--- src/rtl/plab3_mem_write_merge_buffer_pkg.sv ---
// plab3_mem_consts: shared state encoding and line geometry for the store merge buffer.
package plab3_mem_consts;
  localparam logic [1:0] EMPTY = 2'd0;
  localparam logic [1:0] FILL  = 2'd1;
  localparam logic [1:0] DRAIN = 2'd2;
  localparam int c_line_words = 4;
  localparam int c_word_nbits = 32;
  localparam int c_wben_nbits = 16;
endpackage

--- src/rtl/plab3_mem_write_merge_buffer_if.sv ---
// plab3_mem_write_merge_buffer_if: store request side and line write side of the merge buffer.
interface plab3_mem_write_merge_buffer_if #(
  parameter int p_addr_nbits = 32,
  parameter int p_data_nbits = 32,
  parameter int p_line_nbits = 128
);
  logic                      in_val;
  logic                      in_rdy;
  logic [p_addr_nbits-1:0]   in_addr;
  logic [p_data_nbits-1:0]   in_data;
  logic                      out_val;
  logic                      out_rdy;
  logic [p_addr_nbits-5:0]   out_addr;
  logic [p_line_nbits-1:0]   out_data;
  logic [p_line_nbits/8-1:0] out_wben;
  logic                      out_sd;
  modport master (output in_val, in_addr, in_data, out_rdy,
                  input  in_rdy, out_val, out_addr, out_data, out_wben, out_sd);
  modport slave  (input  in_val, in_addr, in_data, out_rdy,
                  output in_rdy, out_val, out_addr, out_data, out_wben, out_sd);
endinterface

--- src/rtl/plab3_mem_word_merge.sv ---
// plab3_mem_word_merge: writes one word into its line slot and sets that slot's byte enables.
module plab3_mem_word_merge
  import plab3_mem_consts::*;
(
  input  logic [1:0]                           slot,
  input  logic [c_word_nbits-1:0]              word,
  input  logic [c_line_words*c_word_nbits-1:0] data_old,
  input  logic [c_wben_nbits-1:0]              mask_old,
  output logic [c_line_words*c_word_nbits-1:0] data_new,
  output logic [c_wben_nbits-1:0]              mask_new
);
  for (genvar i = 0; i < c_line_words; i++) begin : g_word
    assign data_new[c_word_nbits*i +: c_word_nbits] = (slot == 2'(i)) ? word : data_old[c_word_nbits*i +: c_word_nbits];
    assign mask_new[4*i +: 4] = (slot == 2'(i)) ? 4'hF : mask_old[4*i +: 4];
  end
endmodule

--- src/rtl/plab3_mem_write_merge_buffer.sv ---
// plab3_mem_write_merge_buffer: single-entry store coalescing buffer emitting whole-line writes.
module plab3_mem_write_merge_buffer
  import plab3_mem_consts::*;
#(
  parameter int p_addr_nbits = 32,
  parameter int p_data_nbits = 32,
  parameter int p_line_nbits = 128,
  parameter int p_timeout    = 8
) (
  input  logic clk,
  input  logic reset,
  input  logic sd,
  input  logic flush,
  output logic empty,
  plab3_mem_write_merge_buffer_if.slave bus
);
  localparam int c_tag_nbits = p_addr_nbits - 4;
  logic [1:0]              state_q, state_d;
  logic [c_tag_nbits-1:0]  tag_q, tag_d;
  logic                    sd_q, sd_d;
  logic [p_line_nbits-1:0] data_q, data_d, merged_data;
  logic [c_wben_nbits-1:0] mask_q, mask_d, merged_mask;
  logic [7:0]              timer_q, timer_d;
  logic tag_hit, rdy, acc, fire, go_drain;
  logic unused_addr_lsb;
  assign unused_addr_lsb = ^bus.in_addr[1:0];
  plab3_mem_word_merge merge (
    .slot     (bus.in_addr[3:2]),
    .word     (bus.in_data),
    .data_old (data_q),
    .mask_old (mask_q),
    .data_new (merged_data),
    .mask_new (merged_mask)
  );
  always_comb begin
    tag_hit  = (bus.in_addr[p_addr_nbits-1:4] == tag_q) && (sd == sd_q);
    rdy      = (state_q == EMPTY) || ((state_q == FILL) && tag_hit);
    acc      = bus.in_val && rdy;
    fire     = (state_q == DRAIN) && bus.out_rdy;
    tag_d    = (state_q == EMPTY && acc) ? bus.in_addr[p_addr_nbits-1:4] : tag_q;
    sd_d     = (state_q == EMPTY && acc) ? sd : sd_q;
    data_d   = fire ? '0 : acc ? merged_data : data_q;
    mask_d   = fire ? '0 : acc ? merged_mask : mask_q;
    timer_d  = (acc || state_q != FILL) ? 8'd0 : timer_q + 8'd1;
    // idle expiry compares the incremented count so a lone store drains p_timeout cycles after it arrives
    go_drain = (&mask_d) || (bus.in_val && !tag_hit) || (sd != sd_q) || flush ||
               (!acc && (timer_q + 8'd1 == 8'(p_timeout - 1)));
    state_d  = (state_q == EMPTY) ? (acc ? ((p_timeout == 1) ? DRAIN : FILL) : EMPTY) :
               (state_q == FILL)  ? (go_drain ? DRAIN : FILL) :
               (fire ? EMPTY : DRAIN);
  end
  always_ff @(posedge clk or negedge reset) begin
    if (!reset) begin
      state_q <= EMPTY;
      tag_q   <= '0;
      sd_q    <= 1'b0;
      data_q  <= '0;
      mask_q  <= '0;
      timer_q <= '0;
    end else begin
      state_q <= state_d;
      tag_q   <= tag_d;
      sd_q    <= sd_d;
      data_q  <= data_d;
      mask_q  <= mask_d;
      timer_q <= timer_d;
    end
  end
  assign bus.in_rdy   = rdy;
  assign bus.out_val  = (state_q == DRAIN);
  assign bus.out_addr = tag_q;
  assign bus.out_data = data_q;
  assign bus.out_wben = mask_q;
  assign bus.out_sd   = sd_q;
  assign empty        = (state_q == EMPTY);
endmodule

--- src/flat_wrapper.sv ---
// flat-port wrapper written by rule: the top's interface ports become plain ports
module plab3_mem_write_merge_buffer_flat import plab3_mem_consts::*;
#(
  parameter int p_addr_nbits = 32,
  parameter int p_data_nbits = 32,
  parameter int p_line_nbits = 128,
  parameter int p_timeout    = 8
)
  (clk, reset, sd, flush, empty, bus_in_val, bus_in_addr, bus_in_data, bus_out_rdy, bus_in_rdy, bus_out_val, bus_out_addr, bus_out_data, bus_out_wben, bus_out_sd);
  plab3_mem_write_merge_buffer_if #(.p_addr_nbits(p_addr_nbits), .p_data_nbits(p_data_nbits), .p_line_nbits(p_line_nbits)) bus_i ();
  input  logic clk;
  input  logic reset;
  input  logic sd;
  input  logic flush;
  output logic empty;
  input wire logic [$bits(bus_i.in_val)-1:0] bus_in_val;
  input wire logic [$bits(bus_i.in_addr)-1:0] bus_in_addr;
  input wire logic [$bits(bus_i.in_data)-1:0] bus_in_data;
  input wire logic [$bits(bus_i.out_rdy)-1:0] bus_out_rdy;
  output wire logic [$bits(bus_i.in_rdy)-1:0] bus_in_rdy;
  output wire logic [$bits(bus_i.out_val)-1:0] bus_out_val;
  output wire logic [$bits(bus_i.out_addr)-1:0] bus_out_addr;
  output wire logic [$bits(bus_i.out_data)-1:0] bus_out_data;
  output wire logic [$bits(bus_i.out_wben)-1:0] bus_out_wben;
  output wire logic [$bits(bus_i.out_sd)-1:0] bus_out_sd;
  assign bus_i.in_val = bus_in_val;
  assign bus_i.in_addr = bus_in_addr;
  assign bus_i.in_data = bus_in_data;
  assign bus_i.out_rdy = bus_out_rdy;
  assign bus_in_rdy = bus_i.in_rdy;
  assign bus_out_val = bus_i.out_val;
  assign bus_out_addr = bus_i.out_addr;
  assign bus_out_data = bus_i.out_data;
  assign bus_out_wben = bus_i.out_wben;
  assign bus_out_sd = bus_i.out_sd;
  plab3_mem_write_merge_buffer #(.p_addr_nbits(p_addr_nbits), .p_data_nbits(p_data_nbits), .p_line_nbits(p_line_nbits), .p_timeout(p_timeout)) u_core (.clk(clk), .reset(reset), .sd(sd), .flush(flush), .empty(empty), .bus(bus_i));
endmodule
--- config.mk ---
export PLATFORM = ihp-sg13g2
export DESIGN_NAME = plab3_mem_write_merge_buffer_flat
export DESIGN_NICKNAME = d
export VERILOG_FILES = /design/src/rtl/plab3_mem_write_merge_buffer_pkg.sv /design/src/rtl/plab3_mem_write_merge_buffer_if.sv /design/src/rtl/plab3_mem_word_merge.sv /design/src/rtl/plab3_mem_write_merge_buffer.sv /design/src/flat_wrapper.sv
export SDC_FILE = /design/constraint.sdc
export NUM_CORES = 1
export LEC_CHECK = 0
export BUFFER_PORTS_ARGS = -buffer_cell sg13g2_buf_4
export CORE_MARGIN = 20
export CORE_UTILIZATION = 30
export CTS_CLUSTER_DIAMETER = 200
export DETAILED_ROUTE_END_ITERATION = 12
export PLACE_DENSITY = 0.53
export SYNTH_ARGS = -nofsm -noshare
export SYNTH_HDL_FRONTEND = slang
export SYNTH_SLANG_ARGS = --single-unit
--- constraint.sdc ---
create_clock -name clk -period 1.7 [get_ports clk]
set_clock_uncertainty 0.1 [all_clocks]
set_input_delay 0.17 -clock clk [delete_from_list [all_inputs] [get_ports clk]]
set_output_delay 0.17 -clock clk [all_outputs]
set_load 0.05 [all_outputs]
==> results_dict.tcl, run 1 <==
set metrics [dict create \
    drtAntennaViolNets 0 \
    crit_fanout 4 \
    drv_fanout 1 \
    worst_setup_path_start_kind "flop" \
    antenna_found_initial 0 \
    routedWlPerCell_microns 31.4 \
    synth-simple-area-share 0.174 \
    nNetsFinal 1350 \
    min_delay_path_depth 5 \
    synth_top_area_share 0.618 \
    yosys_warnings 1 \
    cts.sinks 183 \
    cp-end-kind "flop" \
    syn-instance-count 805 \
    setup-violations-final 76 \
    slew_violations 0 \
    slowest_stage "dfrbpq_2" \
    die-area_sq_um 67600 \
    dieHeight_microns 260 \
    yosysSeqAreaShare 0.618 \
    clk_path_buf_depth 3 \
    core-area_sq_um 47300 \
    postSynthAreaPerCell_sq_um 18.0 \
    p_total_w 0.0193 \
    synth_compound_area_frac 0.103 \
    grt_first_pass_wirelength_mm 60.5 \
    synth_comb_area_leader "simple AND/OR/NAND/NOR gates" \
    min_period_ps 1750 \
    p_per_area_nw_per_um2 830 \
    crit_family "simple AND/OR/NAND/NOR gates" \
    combPwrFrac 0.343 \
    worstPathCellList "xnor2_1 -> nand4_1 -> nor4_2 -> nand4_1 -> buf_2 -> buf_8 -> a21o_2 -> and2_1 -> nor4_2 -> a21o_1" \
    avgViaCountPerCell 5.61 \
    tightest_slew_ps 368 \
    worstReg2RegStart "u_core.bus.out_addr[20]" \
    synth_area_leader_cell "dfrbpq_1" \
    grt_start_max_net_pins 17 \
    r2r_end "u_core.state_q[1]" \
    finalNonFillerCells 1288 \
    ff2ff_path_depth 10 \
    critical_path.startpoint "u_core.bus.out_addr[20]" \
    tap_cells 0 \
    layout-drive-gt1-share 0.399 \
    drt-total-wl_mm 40.5 \
    place_congestion 0.557 \
    initial_core_util 0.307 \
    period_share 1.03 \
    diodes 0 \
    num_rows 57 \
    overflow 0 \
    clock.fmax_mhz 571 \
    synth_seq_cells 183 \
    hold_violations 0 \
    io_pins 246 \
    leakage_nw 1720 \
    clkPwrFrac 0.220 \
    status "complete, but fails checks" \
    firstDrtPassIters 4 \
    drc 0 \
    dp_hpwl_mm 31.1 \
    path_buf_inv 2 \
    relSlewSlack 0.853 \
    crit_required_ps 1850 \
    port-buffer-count 243 \
    dp_cells 1152 \
    die_w_microns 260 \
    synth_cell_types 26 \
    power.switching_w 0.00602 \
    synth_ff_type "dfrbpq_1" \
    crit_type "flop to flop" \
    synth.area.top_cells "dfrbpq_1 62%, nand2_1 13%, a21oi_1 9.2%" \
    p_sw_frac 0.312 \
    synth_nets 875 \
    yosysMostFrequentCell "nand2_1" \
    rsz0062_at_grt "true" \
    cts_buffers 49 \
    clkTransAtPathRegs_ps 30 \
    p_int_w 0.0132 \
    synth_area_sq_um 14500 \
    ff2ff_setup_slack_ps -50 \
    vias 7228 \
    crit_end "u_core.state_q[1]" \
    htreeDepth 5 \
    worst_slack_ps -51.7 \
    grt_pass1_vias 7930 \
    place_ws_ps -170 \
    arrival_ps 1900 \
    cts_tree "built" \
    grt_util_all_layers 0.0787 \
    synthMuxAreaShare 0.0375 \
    violations "max-fanout violations, negative setup slack" \
    crit_cells 10 \
    clk_latency_ps 370 \
    drt_iter0_markers 292 \
    cts-root-buf "buf_8" \
    synth_xor_area_frac 0.0320 \
    final_core_util 0.491 \
    maxCapViolCount 0 \
    holdWs_ps 45.9 \
    area_growth_pct 59.9 \
    seqPwrFrac 0.437 \
    max-vdd-ir-drop_mv 10.9 \
    hold_class "input port to flop" \
    slowest_delay_ps 190 \
    synth_commonest_cells "266 x nand2_1, 183 x dfrbpq_1, 147 x a21oi_1" \
]
==> per-stage QoR <==
step	cell area, sq um	setup TNS [ps]
6_report	23200	-1880
5_1_grt	23200	-16660
4_1_cts	22800	-3200
3_5_place_dp	19400	-13080
3_3_place_gp	19400	-12930
2_1_floorplan	14500	0
==> area by class of cell <==
| class | instances | area, sq um |
|---|---|---|
| Clock buffer | 50 | 1510 |
| Clock inverter | 9 | 49.0 |
| Fill cell | 2667 | 24100 |
| Inverter | 20 | 109 |
| Multi-Input combinational cell | 549 | 5600 |
| Sequential cell | 183 | 8980 |
| Timing Repair Buffer | 477 | 6950 |
==> worst min-delay path, delay by kind of cell <==
kind / cells / cell delay, ps
AO/OA/AOI/OAI: 3 / 170
buffers and inverters: 1 / 60
AND/OR/NAND/NOR: 1 / 70
==> power groups by stage <==
| stage | clock network [W] | registers [W] | logic, W |
|---|---|---|---|
| global placement | 0 | 0.00846 | 0.00622 |
| floorplan | 0 | 0.0105 | 0.00140 |
| global route | 0.00450 | 0.00854 | 0.00699 |
| detailed placement | 0 | 0.00846 | 0.00625 |
| finish | 0.00424 | 0.00842 | 0.00660 |
| CTS | 0.00430 | 0.00843 | 0.00655 |
==> timing repair <==
| action | CTS | global route |
|---|---|---|
| endpoints found under the hold margin | 159 | 1 |
| resized for setup | 125 | 57 |
| endpoints found under the setup margin | 108 | 145 |
| pin swaps | 97 | 36 |
| setup buffers | 7 | 7 |
| hold buffers | 63 | 1 |
==> state kept, by name, summed over array words and instances, names as in the netlist <==
name / count
u_core.bus.out_sd: 1
u_core.bus.out_wben: 16
u_core.bus.out_data: 128
u_core.state_q: 2
u_core.timer_q: 8
u_core.bus.out_addr: 28
==> metal layers <==
metal,global-route usage,wire length (microns)
Metal3,0.128,18100
Metal5,0,0
Metal4,0,132
Metal2,0.194,22300
==> cells by family after synthesis <==
kind of cell,after synthesis
and+or+nand+nor,326
DFF,183
AOI/OAI and AO/OA,161
buffers and inverters,73
xor gates and xnor gates,32
muxes,30
==> worst min path at each step <==
stage                                        from  slack, ps                 endpoint
after floorplan                             reset        170   u_core.bus.out_addr[0]
after global placement    u_core.bus.out_data[31]        190  u_core.bus.out_data[31]
after detailed placement  u_core.bus.out_data[31]        190  u_core.bus.out_data[31]
after CTS                                   flush         30        u_core.state_q[0]
after global routing                        flush         50        u_core.state_q[0]
final                                       flush         50        u_core.state_q[0]
==> placed cells by master, fill, tap and decap left out, types with 18 or more instances in the layout <==
cell type and count:
dlygate4sd3_1 64, buf_4 257, a21oi_1 98, nor2_1 18
nand2_1 185, mux2_1 30, inv_1 29, buf_8 68
nand2_2 81, a21oi_2 52, buf_16 28, dfrbpq_1 172
xnor2_1 24, buf_1 101
Power figures use the tool's default switching activity.
==> inputs of run 2 (changes only) <==
CORE_UTILIZATION = 25   (was 30)
PLACE_DENSITY = 0.46   (was 0.53)
==> run 2 against run 1 <==
The run still ends with max-fanout violations, negative setup slack unresolved. Sequential share of layout area is 2.4 points lower. Worst setup slack got worse by 110 ps. Sequential power grew 0.5%. Hold slack better by 8.0 ps. Utilization fell by 5.9 points. Via count increased by 0.14%. Critical path depth is 1 lower. Final cell count up 0.23%. Count of clock-buffer cells in the layout is the same. Power up 2.7%.
==> results_dict.tcl, run 2 (synthesized netlist as in run 1, its figures left out) <==
set metrics [dict create \
    setup-violations-final 87 \
    crit_required_ps 1430 \
    fillCellCount 3418 \
    crit_fanout 2 \
    tightest_slew_ps 344 \
    cts_buffers 49 \
    diodes 0 \
    io_pins 246 \
    leakage_nw 2280 \
    hold_class "input port to flop" \
    power.switching_w 0.00627 \
    period_share 1.10 \
    num_rows 63 \
    combPwrFrac 0.355 \
    nNetsFinal 1353 \
    place_congestion 0.559 \
    place_ws_ps -92.3 \
    grt_first_pass_wirelength_mm 63.0 \
    r2r_end "u_core.bus.out_data[79]" \
    dieHeight_microns 281 \
    cts.sinks 183 \
    drc 0 \
    avgViaCountPerCell 5.61 \
    core-area_sq_um 57300 \
    dp_hpwl_mm 32.4 \
    cts-root-buf "buf_8" \
    min_period_ps 1860 \
    p_total_w 0.0198 \
    rsz0062_at_grt "true" \
    worst_slack_ps -163 \
    drt_iter0_markers 239 \
    drv_fanout 1 \
    port-buffer-count 243 \
    arrival_ps 1590 \
    largest_reg_flops 128 \
    crit_type "flop to output port" \
    cp-end-kind "output port" \
    p_int_w 0.0135 \
    worstReg2RegStart "u_core.bus.out_addr[20]" \
    clock.fmax_mhz 537 \
    drt-total-wl_mm 43.3 \
    seqPwrFrac 0.428 \
    htreeDepth 5 \
    worst_setup_path_start_kind "flop" \
    grt_util_all_layers 0.0708 \
    grt_pass1_vias 7889 \
    p_sw_frac 0.317 \
    critical_path.startpoint "u_core.bus.out_addr[20]" \
    p_per_area_nw_per_um2 799 \
    hold_violations 0 \
    overflow 0 \
    clkPwrFrac 0.217 \
    tap_cells 0 \
    post_dp_cell_area_sq_um 19300 \
    die_w_microns 281 \
    highest_layer "Metal4" \
    max-vdd-ir-drop_mv 21.2 \
    drtAntennaViolNets 0 \
    final_core_util 0.432 \
    status "complete, but fails checks" \
    ff2ff_setup_slack_ps -110 \
    final_common_cell "buf_4" \
    layout.cells.most_common_list "249 x buf_4, 173 x dfrbpq_1, 165 x nand2_2" \
    die-area_sq_um 78900 \
    clk_latency_ps 370 \
    violations "max-fanout violations, negative setup slack" \
    clk_path_buf_depth 3 \
    slew_violations 0 \
    initial_core_util 0.253 \
    route.metal3.wl_mm 19.5 \
    grt_start_max_net_pins 17 \
    crit_end "bus_in_rdy" \
    clkTransAtPathRegs_ps 30 \
    antenna_found_initial 0 \
    finalInstanceArea_sq_um 24700 \
    routedWlPerCell_microns 33.5 \
    cts_tree "built" \
    firstDrtPassIters 4 \
    maxCapViolCount 0 \
    vias 7238 \
    layout-drive-gt1-share 0.521 \
    ff2ff_path_depth 13 \
    area_growth_pct 70.4 \
    metal2_length_mm 23.6 \
    wl_metal4_microns 246 \
    relSlewSlack 0.863 \
]
==> run 2: cell types whose count changed in the layout (fill, tap and decap cells not counted), moves of 8 or more <==
cell | before | now
a21oi_1 | 98 | 37
a21oi_2 | 52 | 113
buf_1 | 101 | 88
buf_16 | 28 | 54
buf_4 | 257 | 249
nand2_1 | 185 | 101
nand2_2 | 81 | 165
==> run 2: power by group through the flow <==
stage	logic (W)	registers (W)	clock network, W
2_1_floorplan	0.00140	0.0105	0
3_3_place_gp	0.00625	0.00847	0
3_5_place_dp	0.00626	0.00848	0
4_1_cts	0.00657	0.00844	0.00437
5_1_grt	0.00742	0.00859	0.00457
6_report	0.00702	0.00846	0.00429
==> run 2: layer usage <==
metal	track usage	vias up
Metal5	0	-
Metal4	0.0000542	0
Metal3	0.115	48
Metal2	0.175	3408
Metal1	-	3782
==> run 2: how the worst min path moves through the flow <==
stage / start / to / slack [ps] / cells after the start
after floorplan: reset / u_core.bus.out_addr[0] / 170 / 0
after global placement: u_core.bus.out_data[30] / u_core.bus.out_data[30] / 190 / 2
after detailed placement: u_core.bus.out_data[95] / u_core.bus.out_data[95] / 190 / 2
after CTS: flush / u_core.state_q[0] / 10 / 5
after global routing: bus_out_rdy / u_core.bus.out_data[95] / 20 / 4
final: flush / u_core.state_q[0] / 50 / 5
==> run 2: cell type report <==
cell class / instances / area (sq um) / share of cell area
clock buffers: 50 / 1510 / 0.0611
clock inverters: 9 / 49.0 / 0.00198
inverters: 20 / 109 / 0.00440
multi-input cells: 549 / 6230 / 0.252
flip-flops and latches: 183 / 8980 / 0.363
repair buffers: 480 / 7850 / 0.318
==> run 2: per-stage QoR <==
step                hold WS, ps  setup TNS (ps)  instances
floorplan                   167               0        805
global placement            186           -5150       1141
detailed placement          190           -6590       1141
CTS                        11.7           -5500       1272
global route               24.8          -17530       1291
finish                     53.9           -3760       1291
==> run 2: worst max-delay path, stage by stage, from the launching register on <==
cell and delay (ps):
dfrbpq_2 190, xnor2_1 90, nand4_1 180, nor4_2 170, nand4_1 130, buf_2 110, buf_1 80, buf_2 80
a21oi_2 80, buf_8 100
==> run 2: what timing repair did <==
item,4_1_cts,5_1_grt
endpoints found under the hold margin,158,2
gates resized for setup,134,252
endpoints found under the setup margin,83,145
setup buffers,10,20
cloned,0,0
pin swaps,88,96
hold buffers,62,1
